### config.mk
export PLATFORM = asap7
export DESIGN_NAME = c_mul_rbuf
export DESIGN_NICKNAME = d
export VERILOG_FILES = /design/src/rtl/c_mul_pkg.sv /design/src/rtl/c_fp_classify.sv /design/src/rtl/c_mul_rbuf.sv
export SDC_FILE = /design/constraint.sdc
export NUM_CORES = 1
export LEC_CHECK = 0
export ABC_AREA = 1
export BUFFER_PORTS_ARGS = -buffer_cell BUFx2_ASAP7_75t_R
export CAP_MARGIN = 10
export CORE_ASPECT_RATIO = 1.2
export CORE_MARGIN = 1
export CORE_UTILIZATION = 59
export CORNER = TC
export DETAILED_ROUTE_END_ITERATION = 6
export GPL_TIMING_DRIVEN = 0
export PLACE_DENSITY_LB_ADDON = 0.12
export SLEW_MARGIN = 20
export SYNTH_ARGS = -nofsm -noshare
export SYNTH_HDL_FRONTEND = slang
export SYNTH_SLANG_ARGS = --single-unit
### constraint.sdc
# times in ps, capacitances in fF
create_clock -name clk -period 380 [get_ports clk]
set_input_delay 114 -clock clk [delete_from_list [all_inputs] [get_ports clk]]
set_output_delay 114 -clock clk [all_outputs]
set_load 3 [all_outputs]
### src/rtl/c_mul_pkg.sv
// Shared encodings, field widths and the IEEE-754 single-precision classifier
// used by the multiplier result buffer.
package c_mul_pkg;

  localparam int FP_W   = 32;
  localparam int EXP_W  = 8;
  localparam int FRAC_W = 23;

  localparam logic [1:0] C_CLS_NORM = 2'd0;
  localparam logic [1:0] C_CLS_ZERO = 2'd1;
  localparam logic [1:0] C_CLS_INF  = 2'd2;
  localparam logic [1:0] C_CLS_NAN  = 2'd3;

  typedef struct packed {
    logic [FP_W-1:0] result;
    logic            exc;
    logic [1:0]      cls;
  } entry_t;

  // Sign is ignored: -0 is a zero and -inf is an infinity; denormals count as normal.
  function automatic logic [1:0] classify(input logic [FP_W-1:0] value);
    logic [EXP_W-1:0]  exp_f;
    logic [FRAC_W-1:0] frac_f;
    exp_f  = EXP_W'(value >> FRAC_W);
    frac_f = FRAC_W'(value);
    if (exp_f == '1)
      classify = (frac_f != '0) ? C_CLS_NAN : C_CLS_INF;
    else if (exp_f == '0 && frac_f == '0)
      classify = C_CLS_ZERO;
    else
      classify = C_CLS_NORM;
  endfunction

endpackage

### src/rtl/c_fp_classify.sv
// Combinational classifier for a 32-bit IEEE-754 single-precision value.
module c_fp_classify
  import c_mul_pkg::*;
(
  input  logic [FP_W-1:0] value,
  output logic [1:0]      cls
);

  assign cls = classify(value);

endmodule

### src/rtl/c_mul_rbuf.sv
// FIFO buffer for multiplier results, tagging each entry with its FP class and
// tracking a sticky exception flag. Define C_MUL_RBUF_EXC_CNT_EN for exc_count.
module c_mul_rbuf
  import c_mul_pkg::*;
#(
  parameter int DEPTH = 4,
  parameter int CNT_W = 8
) (
  input  logic                     clk,
  input  logic                     reset,
  input  logic                     in_valid,
  output logic                     in_ready,
  input  logic [31:0]              in_result,
  input  logic                     in_exception,
  output logic                     out_valid,
  input  logic                     out_ready,
  output logic [31:0]              out_result,
  output logic                     out_exception,
  output logic [1:0]               out_class,
  output logic [$clog2(DEPTH):0]   level,
  input  logic                     clr_sticky,
  output logic                     sticky_exc
`ifdef C_MUL_RBUF_EXC_CNT_EN
  ,
  output logic [CNT_W-1:0]         exc_count
`endif
);

  localparam int PTR_W = $clog2(DEPTH);
  localparam int LVL_W = PTR_W + 1;

  if (DEPTH < 2 || DEPTH > 16 || (DEPTH & (DEPTH - 1)) != 0) begin : g_bad_depth
    $error("c_mul_rbuf: DEPTH must be a power of two in 2..16");
  end
  if (CNT_W < 1) begin : g_bad_cnt_w
    $error("c_mul_rbuf: CNT_W must be at least 1");
  end

  entry_t             mem [DEPTH];
  entry_t             head;
  logic [PTR_W-1:0]   wr_ptr;
  logic [PTR_W-1:0]   rd_ptr;
  logic [LVL_W-1:0]   count;
  logic [1:0]         cls_p0;
  logic               push;
  logic               pop;

  // Push stage: classify the incoming product before it is written.
  c_fp_classify u_classify (
    .value (in_result),
    .cls   (cls_p0)
  );

  assign in_ready  = (count != LVL_W'(DEPTH));
  assign out_valid = (count != '0);
  assign push      = in_valid && in_ready;
  assign pop       = out_valid && out_ready;
  assign level     = count;

  // Storage is not reset; out_valid masks stale contents.
  always_ff @(posedge clk) begin
    if (push)
      mem[wr_ptr] <= '{result: in_result, exc: in_exception, cls: cls_p0};
  end

  // Pointers wrap naturally because DEPTH is a power of two.
  always_ff @(posedge clk) begin
    if (reset) begin
      wr_ptr <= '0;
      rd_ptr <= '0;
      count  <= '0;
    end else begin
      if (push)
        wr_ptr <= wr_ptr + PTR_W'(1);
      if (pop)
        rd_ptr <= rd_ptr + PTR_W'(1);
      case ({push, pop})
        2'b10:   count <= count + LVL_W'(1);
        2'b01:   count <= count - LVL_W'(1);
        default: count <= count;
      endcase
    end
  end

  // Head stage: outputs read straight from registered storage.
  assign head          = mem[rd_ptr];
  assign out_result    = head.result;
  assign out_exception = head.exc;
  assign out_class     = head.cls;

  always_ff @(posedge clk) begin
    if (reset)
      sticky_exc <= 1'b0;
    else if (push && in_exception)
      sticky_exc <= 1'b1;
    else if (clr_sticky)
      sticky_exc <= 1'b0;
  end

`ifdef C_MUL_RBUF_EXC_CNT_EN
  function automatic logic [CNT_W-1:0] sat_inc(input logic [CNT_W-1:0] val);
    sat_inc = (val == '1) ? val : val + CNT_W'(1);
  endfunction

  // A clear in the same cycle as an exception push restarts the count at one.
  always_ff @(posedge clk) begin
    if (reset)
      exc_count <= '0;
    else if (push && in_exception)
      exc_count <= clr_sticky ? CNT_W'(1) : sat_inc(exc_count);
    else if (clr_sticky)
      exc_count <= '0;
  end
`endif

endmodule

# Word-level counts from Yosys, hierarchy flattened
# Memories as Yosys holds them, arrays and structs flattened. A register that Yosys moved wholly into a read port is not among the register bits.
# Index checks and enable logic that the tools add are counted.
[classes]
add_sub_neg = 4
mux = 10
reduce_logical = 10
mul = 0
n_bitwise = 0
shift = 0
magnitude_cmp = 0
n_eq_ne = 4
div = 0
[op_table]
columns = ["operator", "count"]
rows = [
  ["23-bit logical NOT", 1],
  ["23-bit nonzero test", 1],
  ["8-bit equality test (second input constant)", 1],
  ["8-bit logical NOT", 1],
  ["1-bit 2-to-1 mux", 6],
  ["2-bit 2-to-1 mux", 3],
  ["3-bit one-hot mux with 2 select lines", 1],
  ["2-bit by 1-bit adder with 2-bit output (second input constant)", 2],
  ["1-bit logical AND", 4],
  ["2-bit nonzero test", 2],
  ["3-bit by 1-bit adder with 3-bit output (second input constant)", 1],
  ["3-bit inequality test (second input constant)", 1],
  ["3-bit nonzero test", 1],
  ["3-bit by 1-bit subtractor with 3-bit output (second input constant)", 1],
  ["2-bit by 1-bit equality test with 1-bit output (second input constant)", 1],
  ["2-bit equality test (second input constant)", 1],
]
[word_totals]
wordCells = 33
input_bits = 38
mem_bits_ro = 0
ram_bits = 140
latch_bits = 0
n_memories = 1
output_inout_bits = 41
regBits = 8
[mem_list]
columns = ["memory", "words", "width", "rd", "rd_ports_with_merged_regs", "wr", "line_no", "rtl"]
rows = [
  ["mem", 4, 35, 1, 1, 1, "c_mul_rbuf.sv:39", "entry_t mem [DEPTH];"],
]

# Depth between registers and ports, before layout
# Gate-level depths: netlist of run 1.
[logic_depth]
word_depth = 4
mapped_depth = 8
ltp_nobuf = 8

# Cells and area by module
# Synthesis of run 1 repeated with hierarchy kept, for this count alone.
[unflattened]
cells_unflattened = 888
hier_area_um2 = 103.620
[modules_own_cells]
columns = ["mod", "n_inst", "cells_each", "seq_area_each_um2", "area_each_um2"]
rows = [
  ["c_mul_rbuf", 1, 852, 43.740, 100.325],
  ["c_fp_classify", 1, 36, 0.000, 3.295],
]

# Worst setup path before layout of run 1
# Ideal clock, no wire load.
[synth_path]
path_kind = "reg2out"
from = "register with a tool-made name"
to = "output port out_result[10]"
path_slack_ps = 61.5
stages_incl_launch_ff = 7
t_required_ps = 266.0
arrival_ps = 204.5
path_buffers = 2
path_cell_list = "DFFHQNx1 BUFx2 INVx1 BUFx2 AO21x1 AO21x1 NAND2x1"
[synth_lines]
columns = ["element", "line_no", "rtl"]
rows = [
  ["end: declaration", "c_mul_rbuf.sv:17", "output logic [31:0] out_result,"],
]

==> results of run 1 <==
[worst min path at each step]
stage,cells after the start,slack [ps],startpoint,endpoint
3_3_place_gp,1,51,mem[3][1]$_DFFE_PP_,mem[3][1]$_DFFE_PP_
4_1_cts,1,52,mem[3][1]$_DFFE_PP_,mem[3][1]$_DFFE_PP_
6_report,1,52,mem[0][1]$_DFFE_PP_,mem[0][1]$_DFFE_PP_
5_1_grt,2,53,in_exception,mem[2][2]$_DFFE_PP_
3_5_place_dp,1,52,mem[3][1]$_DFFE_PP_,mem[3][1]$_DFFE_PP_
2_1_floorplan,1,49,mem[3][1]$_DFFE_PP_,mem[3][1]$_DFFE_PP_
[repair_timing]
action / in CTS / in global routing
cloned: 3 / 0
endpoints found under the setup margin: 35 / 35
setup buffers: 3 / 1
resized for setup: 89 / 1
[worst max-delay path, cell delays in order (launching register included)]
cell	delay [ps]
DFFHQNx1	53
BUFx6f	25
INVx8	14
BUFx6f	22
AO21x1	22
AO21x1	24
NAND2x1	15
BUFx3	23
[metal layers]
metal	vias to the layer above	share of wire [%]	GRT usage, %
M1	2701	-	-
M2	3673	36	24.9
M3	379	52	24.0
M4	65	9.8	3.19
M5	0	3.0	3.54
M6	0	0	0
M7	-	0	0
[sequential cells by signal (all words and copies together) (netlist names), named ones only]
register,count
mem,140
rd_ptr,2
sticky_exc,1
wr_ptr,2
level,3
[layout make-up]
cell class | count | area, um^2
timing repair buffer | 85 | 7.01
multi-input combinational | 527 | 47.3
fill | 847 | 46.0
tap | 102 | 2.97
sequential | 150 | 43.7
clock buffer | 30 | 6.15
clock inverter | 1 | 0.0729
inverter | 15 | 0.860
buffer | 51 | 5.70
[kinds of logic (layout without fill, tap and decap cells)]
family / after synthesis / after routing
AOI/OAI and AO/OA: 302 / 302
buffers and inverters: 66 / 182
DFF: 150 / 150
and+or+nand+nor: 225 / 225
[synthesized netlist by cell type]
master    number  area, um^2
OR4x1          2       0.204
NAND2x1       52        4.55
AND2x2         2       0.175
BUFx3         12        1.05
AND4x1         3       0.306
NAND3x1        1       0.160
NOR2x1       151        13.2
AND3x1         2       0.175
DFFHQNx1     150        43.7
OR3x1          5       0.437
OA21x2         9       0.919
BUFx2         31        2.26
NOR2x2         4       0.583
NAND2x2        3       0.437
BUFx6f         8        1.17
AOI21x1        7       0.816
AO21x1       274        24.0
OAI21x1       12        1.40
INVx1         15       0.656
[report_power, final]
part           leakage, nW  total [mW]  switching, mW  internal, mW
Sequential            34.4       0.818          0.100         0.717
Combinational         57.1       0.543          0.246         0.296
Clock                 9.23       0.509          0.176         0.333
==> results.md, run 1 <==
- Status: finished, violations left
- Violated checks: negative setup slack
- Largest net degree at the start of global routing: 17
- Synth warn: 1
- WL M4: approximately 200 um
- Post-DP Area: 105 um^2
- Pwr dens: ~16000 mW/mm^2
- VDD IR-drop max: between 0.004 and 0.005 V
- Setup crit start kind: flip-flop
- Worst slack at placement: 16.3 ps
- Synthesized area per cell: 0.129 um^2
- Final Cell Area: 114 um^2
- Worst reg2reg path depth: 7
- Number of distinct library cells after synthesis: 19
- Largest family of logic cells by synthesized area: compound AO/OA/AOI/OAI gates
- Hold Path Class: reg -> reg
- Post-synthesis adder-cell area fraction: 0%
- Inst Count DP: 923
- DR iter-0 viols: 89
- Reg2Reg Launch Point: level[1]$_SDFFE_PP0P_
- Fin crit period: just over 400 ps
- Seq/Total Area, Yosys: a little under half
- Die H: 16.0 um
- Vias per Instance: 7.09
- Slew Limit Headroom: 74.3%
- WHS: slightly above 50 ps
- Final Hold Fails: 0
- RSZ-0062 raised after global routing: true
- DRC errors left: 0
- Fraction of layout cells with a size suffix above 1: ~22%
- HPWL Detailed: 1390 um
- CTS Sinks: 150
- Max-slew violations: 0
- R2R Path End: mem[3][23]$_DFFE_PP_
- Num rows: 51
- Cts hold-fix bufs: 0
- Critical path capture point type: output pin
- Clock Path Buffers: 2
- TritonCTS Buffers: 17
- Antenna cells: 0
- CP required: 266 ps
- Total congestion overflow: 0
- CP max FO: 8
- Post-layout util: 71.2%
- Wire length on M3: 1030 um
- Post-route clock period utilization: 106%
- Die Wd: 13.7 um
- Io pins: 79
- Setup TNS: -618 ps
- M2 wire length: 710 um
- Most common cell after layout, fill and taps aside: AO21x1
- XOR/XNOR share of the synthesized area: 0%
- Wire length per cell: 2.08 um
- Final setup fails: 35
- DR vias: slightly below 7k
- Clock Latency Late Sink: 84 ps
- Area Overhead vs Synth: 18.3%
- Post-synthesis cell count: about 740
- Port bufs: 78
- Mapped Area: roughly 96 um^2
- CTS HTree Levels: 4
- Tightest Pin Transition: 82.2 ps
- Post-Layout Cell Count: 961
- Register-to-register setup slack: 91 ps
- Die area: around 220 um^2
- Overall Global Routing Usage: 11.4%
- WS Path Type: reg -> out
- Syn Nets: 781
- Max_cap viols: 0
- CP arrival: slightly below 300 ps
- Post-layout net count: 885
- Synthesized flop and latch total: 150
- CTS tree: done
- Commonest non-fill, non-tap cells in the layout: AO21x1, NOR2x1, DFFHQNx1, BUFx2, BUFx3
- Final ANT Viol Nets: 0
- Final WS setup: -22.1 ps
- Drt total wl: ~2000 um
- First-pass GRT wire length: 3160 um
- Detailed Routing Iterations Pass 1: 4
- Simple-gate portion of the synthesized area: a little over a fifth
- Root buffer cell: BUFx4
- Initial Utilization: 60.2%
- P_leak: just over 100 nW
- Achievable Freq: 2.49 GHz
- Total power: 1.87 mW
- Compound-Gate Fraction of Synth Area: 28.2%
- RePlAce Congestion: approximately 0.54
- Crit path to: out_result[31]
- Clock Pin Slew Worst Setup and Hold Paths: 15 ps
- Core area: 160 um^2
- Clock Skew: 5.41 ps
- Vias in the first global route: 6588
Power figures use the tool's default switching activity.
==> run 2: changes to the inputs <==
--- a/config.mk
+++ b/config.mk
@@ -8,7 +8,7 @@
 export ABC_AREA = 1
 export BUFFER_PORTS_ARGS = -buffer_cell BUFx2_ASAP7_75t_R
 export CAP_MARGIN = 10
-export CORE_ASPECT_RATIO = 1.2
+export CORE_ASPECT_RATIO = 1.25
 export CORE_MARGIN = 1
 export CORE_UTILIZATION = 59
 export CORNER = TC
==> run 2 against run 1 <==
Compared with the run above: the flow still finishes with violations (negative setup slack); power rose by 1.5%; sequential share of layout area fell by 0.18 points; via count fell by 1.6%; hold slack got worse by 0.29 ps; core utilization rose by 0.28 points; critical path type unchanged; highest routed layer unchanged; clock skew fell by 0.31 ps.
==> results.md, run 2 (same netlist as run 1, synthesis figures left out) <==
- Worst slack at placement: 14.2 ps
- Hold path start: mem[1][1]$_DFFE_PP_
- Clock Path Buffers: 2
- Pwr dens: 16600 mW/mm^2
- CP arrival: 286 ps
- Setup crit start kind: flip-flop
- RePlAce Congestion: 0.540
- Die Wd: 13.4 um
- Hold path cells: 1
- DR iter-0 viols: between 80 and 90
- Achievable Freq: between 2 and 2.5 GHz
- Largest net degree at the start of global routing: 17
- Commonest non-fill, non-tap cells in the layout: AO21x1, NOR2x1, DFFHQNx1, BUFx2, BUFx3
- Final setup fails: 35
- WHS: 51.3 ps
- Fraction of layout cells with a size suffix above 1: ~22%
- Max FFs per register: 140
- Wire length per cell: 2.02 um
- Post-route clock period utilization: 105%
- Post-layout net count: 884
- Vias in the first global route: 6401
- Initial Utilization: between 60% and 70%
- TritonCTS Buffers: 17
- DR vias: 6711
- Post-DP Area: 105 um^2
- Io pins: between 70 and 80
- Status: finished, violations left
- Violated checks: negative setup slack
- Total congestion overflow: 0
- Reg2Reg Launch Point: level[1]$_SDFFE_PP0P_
- Register-to-register setup slack: 94 ps
- Num rows: 52
- Max-slew violations: 0
- Clock Pin Slew Worst Setup and Hold Paths: between 15 and 20 ps
- Clock Latency Late Sink: 84 ps
- Overall Global Routing Usage: ~11%
- Die H: 16.3 um
- CTS Sinks: 150
- HPWL Detailed: between 1000 and 1500 um
- Die area: 218 um^2
- Max_cap viols: 0
- Setup TNS: -620 ps
- Cts hold-fix bufs: 0
- Antenna cells: 0
- Vias per Instance: approximately 7.0
- VDD IR-drop max: 0.00438 V
- Port bufs: 78
- CP required: around 270 ps
- CTS HTree Levels: 4
- CP max FO: 6
- Final Cell Area: 114 um^2
- Biggest register: mem
- WS Path Type: reg -> out
- Fill cells: 798
- Final ANT Viol Nets: 0
- DRC errors left: 0
- Area Overhead vs Synth: 18.9%
- Detailed Routing Iterations Pass 1: 3
- P_leak: 102 nW
- Final WS setup: -20.4 ps
- Critical path capture point type: output pin
- Fin crit period: 400 ps
- First-pass GRT wire length: 3130 um
- CTS tree: done
- Final Hold Fails: 0
- Hold EP: mem[1][1]$_DFFE_PP_
- Clock Skew: 5.10 ps
- Drt total wl: 1950 um
- Worst reg2reg path depth: 7
- Core area: 160 um^2
- Root buffer cell: BUFx4
- R2R Path End: mem[2][22]$_DFFE_PP_
- Most common cell after layout, fill and taps aside: AO21x1
- Slew Limit Headroom: between 70% and 80%
- Post-layout util: a little under three quarters
- Tightest Pin Transition: 79.5 ps
- RSZ-0062 raised after global routing: true
- Hold Path Class: reg -> reg
-- run 2: cell count changes in the layout (fill, tap and decap cells not counted) --
cell     change
BUFx4f       -3
BUFx12f      +1
INVx5        +2
BUFx2        -1
INVx3        +1
BUFx24       +1
BUFx3        -1
-- run 2: timing repair --
item | CTS | global route
cloned | 1 | 0
setup buffers | 4 | 1
hold endpoints to repair | 0 | 0
endpoints found under the setup margin | 35 | 35
resized for setup | 83 | 4
pin swaps | 0 | 2
-- run 2: layout make-up --
cell class	count	area [um^2]	area share [%]
Inverter	15	0.860	0.752
Clock buffer	28	6.28	5.49
Timing Repair Buffer	84	6.95	6.08
Sequential cell	150	43.7	38.2
Multi-Input combinational cell	527	47.3	41.4
Clock inverter	4	0.350	0.306
Tap cell	104	3.03	2.65
Buffer	51	5.82	5.09
-- run 2: how the worst max path moves through the flow --
stage | start | slack (ps) | to
after floorplan | flip-flop | 61 | out_result[10]
after global placement | flip-flop | 14 | out_result[22]
after detailed placement | flip-flop | 14 | out_result[21]
after CTS | flip-flop | -20 | out_result[7]
after global routing | flip-flop | -33 | out_result[0]
final | flip-flop | -20 | out_result[21]
-- run 2: where the power goes --
part / switching, mW / internal [mW]
Combinational: 0.246 / 0.297
Clock: 0.186 / 0.352
Sequential: 0.0991 / 0.717
-- run 2: per-stage QoR --
stage / std cells / power [mW]
6_report: 963 / 1.90
3_5_place_dp: 925 / 1.34
2_1_floorplan: 743 / 1.24
5_1_grt: 963 / 1.95
3_3_place_gp: 925 / 1.33
4_1_cts: 962 / 1.90
-- run 2: layer usage --
layer	routed length, um	vias to the layer above	global-route usage, %
M1	-	2700	-
M2	729	3594	24.5
M3	990	361	23.5
M4	168	56	3.21
M5	57	0	3.31
M6	0	0	0
M7	0	-	0
-- run 2: critical path: stages (launching register included) --
cell      delay [ps]
DFFHQNx1          55
BUFx6f            25
INVx8             13
BUFx6f            21
AO21x1            22
AO21x1            26
NAND2x1           15
BUFx3             21
==> run 3: changes to the inputs <==
--- a/config.mk
+++ b/config.mk
@@ -10,7 +10,7 @@
 export CAP_MARGIN = 10
 export CORE_ASPECT_RATIO = 1.25
 export CORE_MARGIN = 1
-export CORE_UTILIZATION = 59
+export CORE_UTILIZATION = 64
 export CORNER = TC
 export DETAILED_ROUTE_END_ITERATION = 6
 export GPL_TIMING_DRIVEN = 0
==> constraint.sdc (replaced) <==
# times in ps, capacitances in fF
create_clock -name clk -period 468 [get_ports clk]
set_input_delay 140.4 -clock clk [delete_from_list [all_inputs] [get_ports clk]]
set_output_delay 140.4 -clock clk [all_outputs]
set_load 3 [all_outputs]
==> run 3 against run 2 <==
Compared with the run above: core utilization up 3.7 points; the flow now finishes without violations; critical path depth unchanged; power down 23%; final cell count down 1.0%; sequential power down 19%; non-clock buffer count down 6.
==> results.md, run 3 (same netlist as run 1, synthesis figures left out) <==
- Biggest register: mem
- Overall Global Routing Usage: 12.2%
- Commonest non-fill, non-tap cells in the layout: AO21x1, NOR2x1, DFFHQNx1, BUFx2, NAND2x1
- Fraction of layout cells with a size suffix above 1: between 20% and 30%
- Antenna cells: 0
- Inst Count DP: 921
- CTS Sinks: 150
- Num rows: 50
- Wire length per cell: 2.08 um
- Max_cap viols: 0
- Final setup fails: 0
- CP Depth: 7
- Fill cells: between 700 and 800
- Setup crit start kind: flip-flop
- P_leak: slightly above 90 nW
- Die Wd: between 10 and 15 um
- RSZ-0062 raised after global routing: false
- Fin crit period: 456 ps
- Clock Path Buffers: 2
- RePlAce Congestion: between 0.5 and 0.6
- Area Overhead vs Synth: 15.1%
- Total power: 1.47 mW
- Final Hold Fails: 0
- Most common cell after layout, fill and taps aside: AO21x1
- Detailed Routing Iterations Pass 1: 4
- Die H: roughly 16 um
- DR iter-0 viols: 92
- CP arrival: between 300 and 400 ps
- Status: completed
- Largest net degree at the start of global routing: 17
- Die area: between 200 and 250 um^2
- Max FFs per register: 140
- Total congestion overflow: 0
- Crit path cell chain: BUFx2 -> INVx3 -> BUFx3 -> AO21x1 -> AO21x1 -> NAND2x1 -> BUFx2
- Reg2Reg Launch Point: level[1]$_SDFFE_PP0P_
- VDD IR-drop max: 0.00738 V
- Storage element area: 43.7 um^2
- Register-to-register setup slack: between 150 and 200 ps
- Worst reg2reg path depth: 7
- Hold Path Class: reg -> reg
- CTS tree: done
- DR vias: approximately 7k
- Worst slack at placement: 73.0 ps
- WS Path Type: reg -> out
- HPWL Detailed: ~1400 um
- CP required: 328 ps
- Root buffer cell: BUFx4
- Max-slew violations: 0
- Final WS setup: 12.1 ps
- Post-layout net count: just under 900
- Clock Skew: 4.86 ps
- Cts hold-fix bufs: 0
- Core area: about 150 um^2
- First-pass GRT wire length: about 3200 um
- Tightest Pin Transition: 83.5 ps
- Port bufs: a little under 80
- Vias in the first global route: 6658
- Sum of buffers and inverters on the critical path: 4
- Slew Limit Headroom: 73.9%
- Worst path top cell family by delay: buffers and inverters
- TritonCTS Buffers: 17
- CTS HTree Levels: 4
- Io pins: 79
- Post-Layout Cell Count: 953
- WL M4: 181 um
- M2 wire length: 706 um
- Slowest cell delay on critical path: ~50 ps
- Final ANT Viol Nets: 0
- Critical path capture point type: output pin
- Clock Pin Slew Worst Setup and Hold Paths: between 15 and 20 ps
- Achievable Freq: 2.19 GHz
- Vias per Instance: 7.15
- CP max stage cell: DFFHQNx1
- Drt total wl: 1980 um
- Pwr dens: between 10000 and 15000 mW/mm^2
- Combined area of the multi-input logic cells: 47.3 um^2
- Setup Buffers After CTS: 0
- Wire length on M3: 1040 um
- Crit path to: out_result[21]
- CP max FO: 10
- R2R Path End: mem[3][24]$_DFFE_PP_
- Post-route clock period utilization: between 90% and 100%
- Post-layout util: 75.2%
- Initial Utilization: 65.3%
- DRC errors left: 0
- Clock Latency Late Sink: 84 ps
-- run 3: final cells by class --
type	instances	area share (%)
Clock buffer	29	4.97
Multi-Input combinational cell	527	42.8
Timing Repair Buffer	78	5.14
Tap cell	100	2.63
Inverter	15	0.645
Buffer	51	4.15
Clock inverter	3	0.198
Sequential cell	150	39.5
-- run 3: worst min path at each step --
stage,from,to,slack [ps],cells past startpoint
floorplan,mem[3][1]$_DFFE_PP_,mem[3][1]$_DFFE_PP_,49,1
global placement,mem[3][1]$_DFFE_PP_,mem[3][1]$_DFFE_PP_,50,1
detailed placement,mem[3][1]$_DFFE_PP_,mem[3][1]$_DFFE_PP_,52,1
CTS,mem[3][1]$_DFFE_PP_,mem[3][1]$_DFFE_PP_,52,1
global route,mem[3][1]$_DFFE_PP_,mem[3][1]$_DFFE_PP_,53,1
finish,mem[3][1]$_DFFE_PP_,mem[3][1]$_DFFE_PP_,51,1
-- run 3: metal layers --
metal	part of all wire, %	GRT usage [%]	vias up
M1	-	-	2688
M3	52	26.0	393
M6	0.10	0	0
M5	2.8	3.38	3
M7	0	0	-
M4	9.1	3.45	69
M2	36	26.3	3659
-- run 3: timing repair --
action                                  4_1_cts  5_1_grt
endpoints found under the setup margin       35       35
pin swaps                                     0        0
resized for setup                             2       10
cloned                                        0        0
-- run 3: power by group --
| part | switching, mW | internal (mW) | total [mW] |
|---|---|---|---|
| logic | 0.197 | 0.221 | 0.418 |
| registers | 0.0815 | 0.582 | 0.664 |
| clock network | 0.145 | 0.239 | 0.384 |
| total | 0.424 | 1.04 | 1.47 |
-- run 3: metrics by stage --
step | TNS, ps | instance area [um^2] | hold WS (ps)
2_1_floorplan | 0 | 96.2 | 49.3
3_3_place_gp | 0 | 105 | 50.4
3_5_place_dp | 0 | 105 | 51.6
4_1_cts | -7.49 | 111 | 51.7
5_1_grt | 0 | 111 | 53.2
6_report | 0 | 111 | 51.4
